**src/rtl/spi_master_xw.sv**
```systemverilog
// spi_master_xw: bus-mapped SPI master with runtime CPOL/CPHA, 8..32-bit
// transfers sized from wstrb, and NUM_CS software-driven chip selects.
// Optional feature macro: SPI_LSB_FIRST_EN (adds LSB-first shifting, ctrl bit 10).
module spi_master_xw #(
    parameter int unsigned NUM_CS    = 1,
    parameter int unsigned MAX_BYTES = 4,
    parameter int unsigned DIV_W     = 16
) (
    input  logic              clk,
    input  logic              resetn,
    input  logic              ctrl,
    input  logic              valid,
    output logic              ready,
    input  logic [31:0]       wdata,
    input  logic [3:0]        wstrb,
    output logic [31:0]       rdata,
    input  logic [DIV_W-1:0]  div,
    output logic [NUM_CS-1:0] cen,
    output logic              sclk,
    output logic              mosi,
    input  logic              miso
);

    localparam logic [1:0] MAX_IDX = 2'(MAX_BYTES - 1);

    typedef enum logic [1:0] {IDLE, XFER, FIN, DONE} state_t;

    state_t              state_q;
    logic                ready_q;
    logic [31:0]         rdata_q;
    logic [NUM_CS-1:0]   cen_q;
    logic [NUM_CS-1:0]   cs_en_q;
    logic                sclk_q;
    logic                mosi_q;
    logic                cpol_q;
    logic                cpha_q;
    logic [31:0]         sh_q;
    logic [31:0]         rx_q;
    logic [5:0]          nbits_q;
    logic [DIV_W-1:0]    h_q;
    logic [DIV_W-1:0]    hcnt_q;
    logic [6:0]          edge_q;

    logic                lsb;
`ifdef SPI_LSB_FIRST_EN
    logic                lsb_q;
    assign lsb = lsb_q;
`else
    assign lsb = 1'b0;
`endif

    logic [1:0]          lane_hi;
    logic [5:0]          nbits_d;
    logic [31:0]         mask_d;
    logic [31:0]         sh_d;
    logic                load_bit_d;
    logic [31:0]         load_sh_d;
    logic                tx_bit_d;
    logic [31:0]         tx_next_d;
    logic [31:0]         rx_next_d;
    logic [DIV_W-1:0]    h_d;
    logic                toggle_d;
    logic                sample_d;
    logic                last_edge_d;
    logic [31:0]         ctrl_rd;

    // Transfer sizing and shifter preload from the incoming access.
    always_comb begin
        lane_hi = 2'd0;
        if (wstrb[3])      lane_hi = 2'd3;
        else if (wstrb[2]) lane_hi = 2'd2;
        else if (wstrb[1]) lane_hi = 2'd1;
        if (lane_hi > MAX_IDX) lane_hi = MAX_IDX;
        nbits_d    = {1'b0, lane_hi, 3'b000} + 6'd8;
        mask_d     = 32'hFFFF_FFFF >> (6'd32 - nbits_d);
        sh_d       = lsb ? (wdata & mask_d) : (wdata << (6'd32 - nbits_d));
        load_bit_d = lsb ? sh_d[0] : sh_d[31];
        load_sh_d  = lsb ? (sh_d >> 1) : (sh_d << 1);
        h_d        = (div == '0) ? DIV_W'(1) : div;
    end

    // Per-edge shift/sample values and half-period bookkeeping during XFER.
    always_comb begin
        tx_bit_d    = lsb ? sh_q[0] : sh_q[31];
        tx_next_d   = lsb ? (sh_q >> 1) : (sh_q << 1);
        rx_next_d   = lsb ? ((rx_q >> 1) | (32'(miso) << (nbits_q - 6'd1)))
                          : {rx_q[30:0], miso};
        toggle_d    = (hcnt_q == h_q - DIV_W'(1));
        // Sampling happens on leading edges in CPHA=0, trailing edges in CPHA=1.
        sample_d    = (sclk_q == cpol_q) ^ cpha_q;
        last_edge_d = (edge_q == {nbits_q, 1'b0} - 7'd1);
    end

    // Control/status read image.
    always_comb begin
        ctrl_rd             = '0;
        ctrl_rd[NUM_CS-1:0] = cs_en_q;
        ctrl_rd[8]          = cpol_q;
        ctrl_rd[9]          = cpha_q;
        ctrl_rd[10]         = lsb;
        ctrl_rd[31]         = (state_q != IDLE);
    end

    // Main FSM with registered bus and SPI outputs.
    always_ff @(posedge clk or negedge resetn) begin
        if (!resetn) begin
            state_q <= IDLE;
            ready_q <= 1'b0;
            rdata_q <= '0;
            cen_q   <= '1;
            cs_en_q <= '0;
            sclk_q  <= 1'b0;
            mosi_q  <= 1'b0;
            cpol_q  <= 1'b0;
            cpha_q  <= 1'b0;
            sh_q    <= '0;
            rx_q    <= '0;
            nbits_q <= 6'd8;
            h_q     <= DIV_W'(1);
            hcnt_q  <= '0;
            edge_q  <= '0;
`ifdef SPI_LSB_FIRST_EN
            lsb_q   <= 1'b0;
`endif
        end else begin
            case (state_q)
                IDLE: begin
                    sclk_q <= cpol_q;
                    if (valid) begin
                        if (!ctrl) begin
                            rdata_q <= ctrl_rd;
                            if (wstrb[0]) begin
                                cs_en_q <= wdata[NUM_CS-1:0];
                                cen_q   <= ~wdata[NUM_CS-1:0];
                            end
                            if (wstrb[1]) begin
                                cpol_q <= wdata[8];
                                cpha_q <= wdata[9];
`ifdef SPI_LSB_FIRST_EN
                                lsb_q  <= wdata[10];
`endif
                            end
                            ready_q <= 1'b1;
                            state_q <= DONE;
                        end else if (wstrb == 4'b0000) begin
                            rdata_q <= rx_q;
                            ready_q <= 1'b1;
                            state_q <= DONE;
                        end else begin
                            nbits_q <= nbits_d;
                            h_q     <= h_d;
                            hcnt_q  <= '0;
                            edge_q  <= '0;
                            rx_q    <= '0;
                            // CPHA=0 needs the first bit on mosi before the first edge.
                            if (!cpha_q) begin
                                mosi_q <= load_bit_d;
                                sh_q   <= load_sh_d;
                            end else begin
                                sh_q   <= sh_d;
                            end
                            state_q <= XFER;
                        end
                    end
                end
                XFER: begin
                    if (toggle_d) begin
                        hcnt_q <= '0;
                        sclk_q <= ~sclk_q;
                        edge_q <= edge_q + 7'd1;
                        if (sample_d) begin
                            rx_q <= rx_next_d;
                        end else begin
                            mosi_q <= tx_bit_d;
                            sh_q   <= tx_next_d;
                        end
                        if (last_edge_d) state_q <= FIN;
                    end else begin
                        hcnt_q <= hcnt_q + DIV_W'(1);
                    end
                end
                FIN: begin
                    rdata_q <= rx_q;
                    ready_q <= 1'b1;
                    state_q <= DONE;
                end
                DONE: begin
                    ready_q <= 1'b0;
                    sclk_q  <= cpol_q;
                    state_q <= IDLE;
                end
                default: state_q <= IDLE;
            endcase
        end
    end

    assign ready = ready_q;
    assign rdata = rdata_q;
    assign cen   = cen_q;
    assign sclk  = sclk_q;
    assign mosi  = mosi_q;

endmodule

```
**config.mk**
```make
export PLATFORM = asap7
export DESIGN_NAME = spi_master_xw
export DESIGN_NICKNAME = d
export VERILOG_FILES = /design/src/rtl/spi_master_xw.sv
export SDC_FILE = /design/constraint.sdc
export NUM_CORES = 1
export LEC_CHECK = 0
export ABC_AREA = 1
export BUFFER_PORTS_ARGS = -buffer_cell BUFx2_ASAP7_75t_R
export CORE_MARGIN = 2.5
export CORE_UTILIZATION = 45
export CORNER = BC
export DETAILED_ROUTE_END_ITERATION = 16
export GPL_TIMING_DRIVEN = 0
export HOLD_SLACK_MARGIN = 12.0
export PLACE_DENSITY = 0.64
export RECOVER_POWER = 100
export SYNTH_ARGS = -nofsm -noshare
export SYNTH_HDL_FRONTEND = slang
export SYNTH_SLANG_ARGS = --single-unit
```
**constraint.sdc**
```tcl
# times in ps, capacitances in fF
create_clock -name clk -period 364 [get_ports clk]
set_input_delay 109.2 -clock clk [delete_from_list [all_inputs] [get_ports clk]]
set_output_delay 109.2 -clock clk [all_outputs]
set_load 2 [all_outputs]
```
# After elaboration in Yosys (flattened, before gate mapping)
# Index checks and enable logic that the tools add are counted.
[op_classes]
n_addsub = 6
eq_ne = 15
shifts = 1
mux = 50
n_bitwise = 5
reduce_logical = 21
[op_table]
columns = ["cell", "count"]
rows = [
  ["$mux 32", 14],
  ["$pmux 32 s2", 3],
  ["$mux 16", 5],
  ["$pmux 16 s2", 1],
  ["$shl 32x6->32", 1],
  ["$mux 7", 4],
  ["$add 16x1->16 const B", 1],
  ["$eq 16x16->1", 1],
  ["$logic_not 16->1", 1],
  ["$ne 2x2->1 const B", 8],
  ["$reduce_and 4->1", 4],
  ["$sub 16x1->16 const B", 1],
  ["$mux 2", 7],
  ["$pmux 7 s2", 1],
  ["$reduce_and 6->1", 2],
  ["$mux 1", 11],
  ["$reduce_and 3->1", 3],
  ["$pmux 2 s4", 1],
  ["$reduce_bool 2->1", 4],
  ["$add 7x1->7 const B", 1],
  ["$eq 7x7->1", 1],
  ["$reduce_and 7->1", 1],
  ["$sub 7x1->7 const B", 1],
  ["$add 5x4->6 const B", 1],
  ["other kinds (15)", 20],
]
[totals]
regBits = 150
input_bits = 57
out_inout_bits = 36

# Logic depth before layout (Yosys ltp)
# Gate-level depths: netlist (run 1).
[depth]
word_depth = 11
ltp_mapped = 15
depth_no_buf = 13

# Worst setup path before layout (run 1)
# Ideal clock, no wire load.
[synth_timing]
path_type = "input-to-reg"
startpoint = "in wstrb[3]"
endpoint = "reg hcnt_q[14]"
setup_time_ps = 14.9
t_arrival_ps = 318.5
t_required_ps = 349.1
path_slack_ps = 30.6
path_stages = 9
cell_sequence = "BUFx2 > NOR2x1 > AND3x1 > OR4x1 > AO21x1 > INVx1 > NAND2x1 > BUFx2 > AND3x1"
[synth_between]
elab_chain_len = 3
[synth_lines]
columns = ["element", "line_no", "rtl"]
rows = [
  ["from (decl)", "15", "input logic [3:0] wstrb,"],
  ["$logic_not 4->1", "145", "end else if (wstrb == 4'b0000) begin"],
  ["$ne 2x2->1 (no source line)", "n/a", ""],
  ["$reduce_and 4->1 (no source line)", "n/a", ""],
  ["to (signal assigned)", "179", "hcnt_q <= hcnt_q + DIV_W'(1);"],
  ["to (decl)", "41", "logic [DIV_W-1:0] hcnt_q;"],
]
# No other way between the ends.
# A chain may end at the register's enable or synchronous reset.

# Worst setup path after layout (run 1)
[layout_timing]
startpoint = "reg h_q[4]"
endpoint = "reg sh_q[28]"
[layout_between]
elab_chain_len = 4
[layout_lines]
columns = ["element", "line_no", "rtl"]
rows = [
  ["from (decl)", "40", "logic [DIV_W-1:0] h_q;"],
  ["from (signal assigned)", "119", "h_q <= DIV_W'(1);"],
  ["from (signal assigned)", "151", "h_q <= h_d;"],
  ["$sub 16x1->16", "88", "toggle_d = (hcnt_q == h_q - DIV_W'(1));"],
  ["$eq 16x16->1", "88", ""],
  ["$ne 2x2->1 (no source line)", "n/a", ""],
  ["$reduce_and 6->1 (no source line)", "n/a", ""],
  ["to (signal assigned)", "158", "sh_q <= load_sh_d;"],
  ["to (signal assigned)", "175", "sh_q <= tx_next_d;"],
  ["to (decl)", "37", "logic [31:0] sh_q;"],
]
# No other way between the ends.

==> impl_metrics.tcl, run 1 <==
set metrics [dict create \
    status "complete, no violations" \
    portBuffers 91 \
    rows 65 \
    ys_seq_elements 147 \
    pre_cts_slack_ps -8.38 \
    grt_overflow 0 \
    grt.total_usage 0.0706 \
    synth_fa_ha_area_frac 0 \
    yosys.area_share.simple 0.263 \
    fin_skew_ps 4.54 \
    die_area_um2 521 \
    postSynthAreaPerCell_um2 0.134 \
    pwr_density_cell_mw_per_mm2 6830 \
    final_common_cell "INVx1" \
    path_clk_slew_ps 13 \
    hold_violations 0 \
    ys_types 35 \
    tightest_slew_ps 223 \
    synthXorXnorAreaFrac 0.0416 \
    p_total_mw 1.13 \
    avgViaCountPerCell 6.87 \
    routed-wl-m4_um 270 \
    ant_nets 0 \
    cts_sinks 147 \
    clockBufferDepth 2 \
    period_share 0.943 \
    wl_m3_um 1510 \
    whs_ps 38.5 \
    areaGrowthSynthToFinish_pct 16.0 \
    grt_pass1_vias 9115 \
    drtIter0Drc 200 \
    leakage_nw 90.3 \
    nNetsFinal 1379 \
    hold_buffers 0 \
    wl_per_cell_um 2.09 \
    cp_max_fo 10 \
    drive_above_1_share 0.215 \
    first_pass_iters 4 \
    drc_errors 0 \
    critPathKind "reg2reg" \
    cts_resized 0 \
    critPathArrivalTime_ps 392 \
    holdCritPathClass "reg2reg" \
    fmax_ghz 2.91 \
    finalSetupViolations 0 \
    fp.dieH_um 22.8 \
    clock_latency_ps 64 \
    routed_wl_um 3060 \
    setup_ws_ps 20.6 \
    cts_setup_buffers 0 \
    synth_area_um2 143 \
    cts_tree "done" \
    final_cell_mix "INVx1, BUFx2, DFFASRHQNx1, TIEHIx1, NAND2x1" \
    numCtsBuffers 17 \
    synth_cells 1064 \
    grt_first_pass_wirelength_um 4800 \
    start_kind "flip-flop" \
    required_ps 412 \
    max_slew_margin 0.304 \
    critPathCaptureType "flip-flop" \
    cts_max_level 4 \
    m2Wirelength_um 1210 \
    place_congestion 0.540 \
    synth_compound_area_frac 0.215 \
    ys_seq_area_frac 0.390 \
    drv_cap 0 \
    grt_max_degree 56 \
    core_um2 312 \
    fill_cells 1729 \
    fin_area_um2 166 \
    rsz0062_at_grt "false" \
    pin_count 93 \
    die_x_um 22.8 \
    antenna_cells 0 \
    vias 10059 \
    dpl_cell_area_um2 160 \
    peakVddDrop_mv 3.29 \
    synth_comb_area_leader "simple AND/OR/NAND/NOR gates" \
    root_buffer "BUFx4" \
    yosysWarnings 1 \
    start_util 0.458 \
    fin_crit_ps 343 \
    slew_violations 0 \
    place_hpwl_um 2400 \
]
## per-stage QoR
step / cells / util / setup TNS, ps
2_1_floorplan: 1210 / - / 0
3_3_place_gp: 1431 / 0.512 / -262
3_5_place_dp: 1433 / 0.514 / -351
4_1_cts: 1465 / 0.533 / 0
5_1_grt: 1465 / 0.531 / 0
6_report: 1465 / 0.531 / 0
## Yosys cell counts
master | instances | area, um2
INVx1 | 178 | 7.79
DFFASRHQNx1 | 147 | 55.7
NAND2x1 | 119 | 10.4
OAI21x1 | 93 | 10.8
AO21x1 | 75 | 6.56
NAND3x1 | 71 | 11.4
NOR2x1 | 64 | 5.60
AND3x1 | 59 | 5.16
BUFx2 | 56 | 4.08
XOR2x2 | 31 | 4.97
AND2x2 | 30 | 2.62
AOI21x1 | 26 | 3.03
OA21x2 | 24 | 2.45
AO221x1 | 19 | 2.77
AO32x1 | 14 | 1.63
AOI22x1 | 11 | 1.60
OAI22x1 | 6 | 0.875
OR4x1 | 6 | 0.612
XNOR2x2 | 5 | 0.802
BUFx4f | 4 | 0.467
OA211x2 | 4 | 0.467
AND4x1 | 3 | 0.306
NAND2x2 | 3 | 0.437
AO22x1 | 2 | 0.262
BUFx6f | 2 | 0.292
NOR2x2 | 2 | 0.292
NOR3x1 | 2 | 0.321
AOI211x1 | 1 | 0.175
BUFx3 | 1 | 0.0875
BUFx5 | 1 | 0.117
NAND3x2 | 1 | 0.292
OR3x1 | 1 | 0.0875
OR5x1 | 1 | 0.117
TIEHIx1 | 1 | 0.0437
XOR2x1 | 1 | 0.175
## worst paths after layout
kind | depth (start not counted) | end | startpoint | slack [ps]
max in group asynchronous | 3 | cen$_DFFE_PN1P_ | resetn | 68
min reg2reg | 1 | edge_q[2]$_DFFE_PN0P_ | edge_q[2]$_DFFE_PN0P_ | 39
min | 1 | edge_q[2]$_DFFE_PN0P_ | edge_q[2]$_DFFE_PN0P_ | 39
max reg2reg | 12 | sh_q[28]$_DFFE_PN0P_ | h_q[4]$_DFFE_PN0P_ | 21
min in group asynchronous | 1 | h_q[7]$_DFFE_PN0P_ | resetn | 67
max | 12 | sh_q[28]$_DFFE_PN0P_ | h_q[4]$_DFFE_PN0P_ | 21
## sequential cells by signal (all words and copies together) (netlist names)
signal and count:
h_q 16, rx_q 32, rdata 32, cen 1, state_q 2, ready 1, sclk 1, cpol_q 1
hcnt_q 16, cpha_q 1, mosi 1, nbits_q 3, sh_q 32, cs_en_q 1, edge_q 7
## worst max-delay path, stage by stage, from the launching register on
cell,delay [ps]
DFFASRHQNx1,59
NAND2x1,31
NOR2x2,21
NAND3x1,32
XOR2x1,24
XOR2x2,28
NOR2x1,9
NAND2x1,13
OAI21x1,10
NAND2x1,31
BUFx2,40
OAI21x1,12
NAND2x1,11
## cell type report
cell class | count | area [um2] | area share
tie | 147 | 6.43 | 0.0388
inverter | 178 | 7.79 | 0.0470
clock inverter | 11 | 1.69 | 0.0102
sequential | 147 | 55.7 | 0.336
buffer | 64 | 5.04 | 0.0305
clock buffer | 21 | 4.08 | 0.0246
multi-input combinational | 674 | 74.1 | 0.447
tap | 130 | 3.79 | 0.0229
timing repair buffer | 93 | 7.03 | 0.0424
## routing by layer
layer  share of wire  GRT usage  up-vias
M1                 -          -     3848
M2              0.40      0.162     5693
M3              0.49      0.141      460
M4             0.088     0.0240       58
M5             0.022     0.0166        0
M6                 0          0        0
M7                 0          0        -
## cell families after synthesis
family / Yosys count
compound gates: 275
simple gates: 362
buf+inv: 242
flops: 147
other cells: 1
xor+xnor: 37
## report_power, final
| part | internal, mW | switching (mW) | leakage (nW) |
|---|---|---|---|
| logic | 0.0547 | 0.0826 | 69.9 |
| clock network | 0.334 | 0.269 | 4.70 |
| registers | 0.383 | 0.00802 | 15.6 |
| total | 0.772 | 0.360 | 90.3 |
Note: power is estimated with default switching activity, not from simulation.
==> run 2, diff against run 1 <==
- ABC_AREA: 1 -> 0
==> run 2 against run 1 <==
Against the previous run:
- fmax rose by 0.92%
- design area fell by 3.8%
- first-iteration DRC count rose by 37%
- synthesized cell count fell by 6.9%
- clock skew rose by 0.47 ps
- total power rose by 130%
- critical path type unchanged
- combinational power rose to 9.3 times the previous value
- critical path depth fell by 2
==> impl_metrics.tcl, run 2 <==
set metrics [dict create \
    synth_fa_ha_area_frac 0 \
    r2r_slack_ps 24 \
    numCtsBuffers 17 \
    core_um2 296 \
    cts_max_level 4 \
    yosysTopAreaCell "DFFASRHQNx1" \
    grt.total_usage 0.0768 \
    first_pass_iters 4 \
    peakVddDrop_mv 7.43 \
    ys_seq_area_frac 0.407 \
    yosys.area_share.simple 0.175 \
    hold_path_end "rdata[18]$_DFFE_PN0P_" \
    status "complete, no violations" \
    busiest_layer "M2" \
    grt_pass1_vias 9335 \
    fin_crit_ps 340 \
    r2r-start "h_q[4]$_DFFE_PN0P_" \
    routed_wl_um 3250 \
    avgViaCountPerCell 7.56 \
    yosysWarnings 1 \
    yosysTopAreaCellShare 0.407 \
    synth_cells 991 \
    clockBufferDepth 2 \
    drive_above_1_share 0.307 \
    place_hpwl_um 2490 \
    die_area_um2 503 \
    holdCritStartpoint "rdata[18]$_DFFE_PN0P_" \
    async_flop_share 1.00 \
    synth_comb_area_leader "compound AO/OA/AOI/OAI gates" \
    max_slew_margin 0.347 \
    portBuffers 90 \
    synth_most_common_cell "DFFASRHQNx1" \
    hold_buffers 0 \
    final_cell_mix "BUFx2, DFFASRHQNx1, TIEHIx1" \
    areaGrowthSynthToFinish_pct 16.5 \
    nNetsFinal 1305 \
    tightest_slew_ps 209 \
    cts_tree "done" \
    ant_nets 0 \
    path_clk_slew_ps 15 \
    vias 10485 \
    pwr_density_cell_mw_per_mm2 16700 \
    period_share 0.935 \
    place_congestion 0.552 \
    ys_types 39 \
    synthXorXnorAreaFrac 0.0352 \
    postSynthAreaPerCell_um2 0.138 \
    die_x_um 22.4 \
    fp.dieH_um 22.4 \
    cp_max_fo 10 \
    hold_violations 0 \
    cts_resized 0 \
    drv_cap 0 \
    synth_area_um2 137 \
    pin_count 93 \
    leakage_nw 83.6 \
    critPathKind "reg2reg" \
    synthTopCellsByArea "DFFASRHQNx1, AO21x1, INVx1" \
    synth_commonest_cells "DFFASRHQNx1, INVx1, AO21x1" \
    required_ps 413 \
    fin_skew_ps 5.01 \
    critPathArrivalTime_ps 389 \
    clock_latency_ps 65 \
    synthFlopType "DFFASRHQNx1" \
    finalSetupViolations 0 \
    tns_ps 0 \
    wl_per_cell_um 2.35 \
    ys_seq_elements 147 \
    root_buffer "BUFx4" \
    drc_errors 0 \
    grt.m4_usage 0.0260 \
    worstReg2RegEnd "rx_q[16]$_DFFE_PN0P_" \
    m2_usage 0.176 \
    start_util 0.462 \
    rsz0062_at_grt "false" \
    fmax_ghz 2.94 \
    setup_ws_ps 23.7 \
    antenna_cells 0 \
    drtIter0Drc 273 \
    cts_sinks 147 \
    use_m3 0.152 \
    fill_cells 1702 \
    cts_setup_buffers 0 \
    holdCritPathClass "reg2reg" \
    critPathCaptureType "flip-flop" \
    whs_path_depth 1 \
    rows 63 \
    synth_compound_area_frac 0.288 \
    final_common_cell "BUFx2" \
    slew_violations 0 \
    grt_first_pass_wirelength_um 5010 \
    grt_max_degree 60 \
    grt_overflow 0 \
    rr_worst_depth 10 \
    start_kind "flip-flop" \
    pre_cts_slack_ps -8.13 \
]
==> run 2: report_power, final <==
part | internal, mW | total, mW | switching [mW]
Clock | 0.295 | 0.587 | 0.292
Sequential | 0.674 | 0.799 | 0.125
Combinational | 0.623 | 1.27 | 0.652
==> run 2: how the worst max path moves through the flow <==
stage | start | slack, ps | to
2_1_floorplan | wstrb[2] | 22 | rdata[10]$_DFFE_PN0P_
3_3_place_gp | resetn | -26 | h_q[0]$_DFFE_PN1P_
3_5_place_dp | wstrb[2] | -8 | rdata[24]$_DFFE_PN0P_
4_1_cts | h_q[7]$_DFFE_PN0P_ | 36 | edge_q[5]$_DFFE_PN0P_
5_1_grt | h_q[4]$_DFFE_PN0P_ | 15 | sh_q[2]$_DFFE_PN0P_
6_report | h_q[4]$_DFFE_PN0P_ | 24 | rx_q[16]$_DFFE_PN0P_
==> run 2: through the flow <==
stage                     total power, mW  utilization  instance area [um2]  hold WS, ps  instances
after global routing                 2.75        0.539                  159         38.9       1386
after CTS                            2.67        0.543                  160         38.4       1386
after detailed placement             2.09        0.521                  154         38.2       1355
after floorplan                      1.89            -                  143         36.9       1137
after global placement               2.08        0.519                  153         37.9       1353
final                                2.66        0.539                  159         37.9       1386
==> run 2: logic make-up (layout without fill, tap and decap cells) <==
kind of cell              after synthesis  after routing
other                                   1            147
DFF                                   147            147
xor gates and xnor gates               30             30
buffers and inverters                 221            344
AOI/OAI and AO/OA                     342            342
and+or+nand+nor                       250            250
==> run 2: worst max-delay path, stage by stage, from the launching register on <==
cell and delay [ps]:
DFFASRHQNx1 39, BUFx2 22, AND4x1 32, BUFx2 29
AND3x1 23, XNOR2x2 29, NOR3x1 8, AND5x1 43
AND4x1 40, BUFx2 28, AO32x2 25
==> run 2: area by class of cell <==
| type | count | area (um2) | share of cell area |
|---|---|---|---|
| plain buffers | 80 | 6.36 | 0.0399 |
| flip-flops and latches | 147 | 55.7 | 0.350 |
| well taps | 126 | 3.67 | 0.0231 |
| tie cells | 147 | 6.43 | 0.0404 |
| clock buffers | 17 | 3.37 | 0.0211 |
| multi-input cells | 622 | 67.9 | 0.426 |
| repair buffers | 92 | 6.71 | 0.0421 |
| inverters | 141 | 6.17 | 0.0387 |
| clock inverters | 14 | 3.03 | 0.0190 |
==> run 2: per-layer routing <==
metal	share of wire	routed length (um)
M2	0.38	1240
M3	0.49	1580
M4	0.10	332
M5	0.030	99
M6	0	0
M7	0	0
==> run 3, diff against run 2 <==
- CTS_BUF_LIST: default -> BUFx8_ASAP7_75t_R BUFx16f_ASAP7_75t_R
- MAX_ROUTING_LAYER: default -> M5
==> run 3 against run 2 <==
Against the previous run:
- sequential share of layout area down 0.40 points
- flip-flop and latch count unchanged
- clock-buffer cell count unchanged
- non-clock buffer count unchanged
- combinational power about the same
- first-iteration DRC count up 8.1%
- setup slack better by 3.2 ps
- global-route usage up 2.3 points
- clock skew up 0.94 ps
- core utilization up 0.63 points
- critical path type unchanged
==> impl_metrics.tcl, run 3 (synthesis results as in run 2) <==
set metrics [dict create \
    status "complete, no violations" \
    r2r-start "h_q[4]$_DFFE_PN0P_" \
    antenna_cells 0 \
    fin_crit_ps 337 \
    hold_buffers 0 \
    rr_worst_depth 11 \
    place_hpwl_um 2490 \
    r2r_slack_ps 27 \
    dp_cells 1355 \
    critPathKind "reg2reg" \
    first_pass_iters 4 \
    dpl_cell_area_um2 154 \
    cpMaxStageDelayCell "DFFASRHQNx1" \
    peakVddDrop_mv 6.95 \
    max_slew_margin 0.255 \
    hold_violations 0 \
    critPathArrivalTime_ps 379 \
    cts_sinks 147 \
    grt_max_degree 60 \
    crit_chain "BUFx2 -> AND4x1 -> BUFx2 -> AOI211x1 -> OR4x1 -> OA21x2 -> AND5x1 -> BUFx6f -> AOI21x1 -> BUFx2 -> OA21x2" \
    holdCritPathClass "reg2reg" \
    start_util 0.462 \
    setup_ws_ps 27.0 \
    whs_path_depth 1 \
    clock_latency_ps 61 \
    routed_wl_um 3260 \
    m2Wirelength_um 1240 \
    die_area_um2 503 \
    grt.total_usage 0.100 \
    grt_overflow 0 \
    routed-wl-m4_um 335 \
    finalSetupViolations 0 \
    drv_cap 0 \
    worstReg2RegEnd "sh_q[2]$_DFFE_PN0P_" \
    root_buffer "BUFx8" \
    cts_resized 0 \
    required_ps 406 \
    fmax_ghz 2.97 \
    drtIter0Drc 295 \
    pin_count 93 \
    drc_errors 0 \
    leakage_nw 85.7 \
    hold_path_end "rdata[18]$_DFFE_PN0P_" \
    slew_violations 0 \
    finalNonFillerCells 1386 \
    wl_per_cell_um 2.35 \
    rsz0062_at_grt "false" \
    grt_pass1_vias 9313 \
    fill_cells 1710 \
    wl_m3_um 1590 \
    die_x_um 22.4 \
    cp_max_fo 10 \
    final_common_cell "BUFx2" \
    place_congestion 0.607 \
    fin_area_um2 161 \
    cts_setup_buffers 0 \
    vias 10452 \
    p_total_mw 2.85 \
    tightest_slew_ps 238 \
    cts_tree "done" \
    core_um2 296 \
    drive_above_1_share 0.307 \
    worstSetupStartpoint "h_q[4]$_DFFE_PN0P_" \
    path_clk_slew_ps 13 \
    final_cell_mix "BUFx2, DFFASRHQNx1, TIEHIx1" \
    pre_cts_slack_ps -8.30 \
    cp_top_family "buffers and inverters" \
    period_share 0.926 \
    pwr_density_cell_mw_per_mm2 17700 \
    fin_skew_ps 5.96 \
    crit_buf_inv 4 \
    avgViaCountPerCell 7.54 \
    holdCritStartpoint "rdata[18]$_DFFE_PN0P_" \
    max_stage_delay_ps 38 \
    portBuffers 90 \
    rows 63 \
    ant_nets 0 \
    areaGrowthSynthToFinish_pct 17.8 \
    fp.dieH_um 22.4 \
    start_kind "flip-flop" \
    critPathCaptureType "flip-flop" \
    nNetsFinal 1305 \
    cts_max_level 4 \
    clockBufferDepth 2 \
    path_common_cell "BUFx2" \
    numCtsBuffers 17 \
    grt_first_pass_wirelength_um 5030 \
]
==> run 3: changes by cell type in the layout (fill, tap and decap cells not counted) <==
cell     before  now
BUFx2       164  165
BUFx16f       0   16
BUFx8         0    1
BUFx4         1    0
BUFx10       16    0
BUFx6f        7    6
==> run 3: per-stage QoR <==
stage,setup TNS [ps],util,hold WS [ps]
floorplan,0,-,36.9
global placement,-172,0.519,37.9
detailed placement,-153,0.521,38.2
CTS,0,0.549,38.4
global route,0,0.545,38.7
finish,0,0.545,37.9
==> run 3: metal layers <==
layer / part of all wire / global-route usage / vias to the layer above
M7: 0 / - / -
M6: 0 / - / 0
M5: 0.028 / 0.0177 / 0
M4: 0.10 / 0.0266 / 70
M3: 0.49 / 0.154 / 615
M2: 0.38 / 0.176 / 5894
M1: - / - / 3873
==> run 3: cell type report <==
class | instances | area [um2] | area share
Buffer | 80 | 6.28 | 0.0390
Clock buffer | 17 | 5.31 | 0.0329
Clock inverter | 14 | 3.03 | 0.0188
Inverter | 141 | 6.17 | 0.0383
Multi-Input combinational cell | 622 | 67.9 | 0.421
Sequential cell | 147 | 55.7 | 0.346
Tap cell | 126 | 3.67 | 0.0228
Tie cell | 147 | 6.43 | 0.0399
Timing Repair Buffer | 92 | 6.71 | 0.0416
==> run 3: worst max path at each step <==
stage / to / slack (ps) / cells after the start
CTS: edge_q[5]$_DFFE_PN0P_ / 36 / 9
floorplan: rdata[10]$_DFFE_PN0P_ / 22 / 10
detailed placement: rdata[24]$_DFFE_PN0P_ / -8 / 10
global route: sh_q[2]$_DFFE_PN0P_ / 15 / 11
global placement: h_q[0]$_DFFE_PN1P_ / -26 / 1
finish: sh_q[2]$_DFFE_PN0P_ / 27 / 11
==> run 3: worst register-to-register path: cells and delay by family (launching register included) <==
family                 cells  stage delay, ps
buffers and inverters      4             107
AND/OR/NAND/NOR            3              94
flip-flops                 1              38
AO/OA/AOI/OAI              4              82
==> run 3: power breakdown <==
part / switching (mW) / internal, mW
registers: 0.125 / 0.675
clock network: 0.326 / 0.453
logic: 0.652 / 0.623
total: 1.10 / 1.75
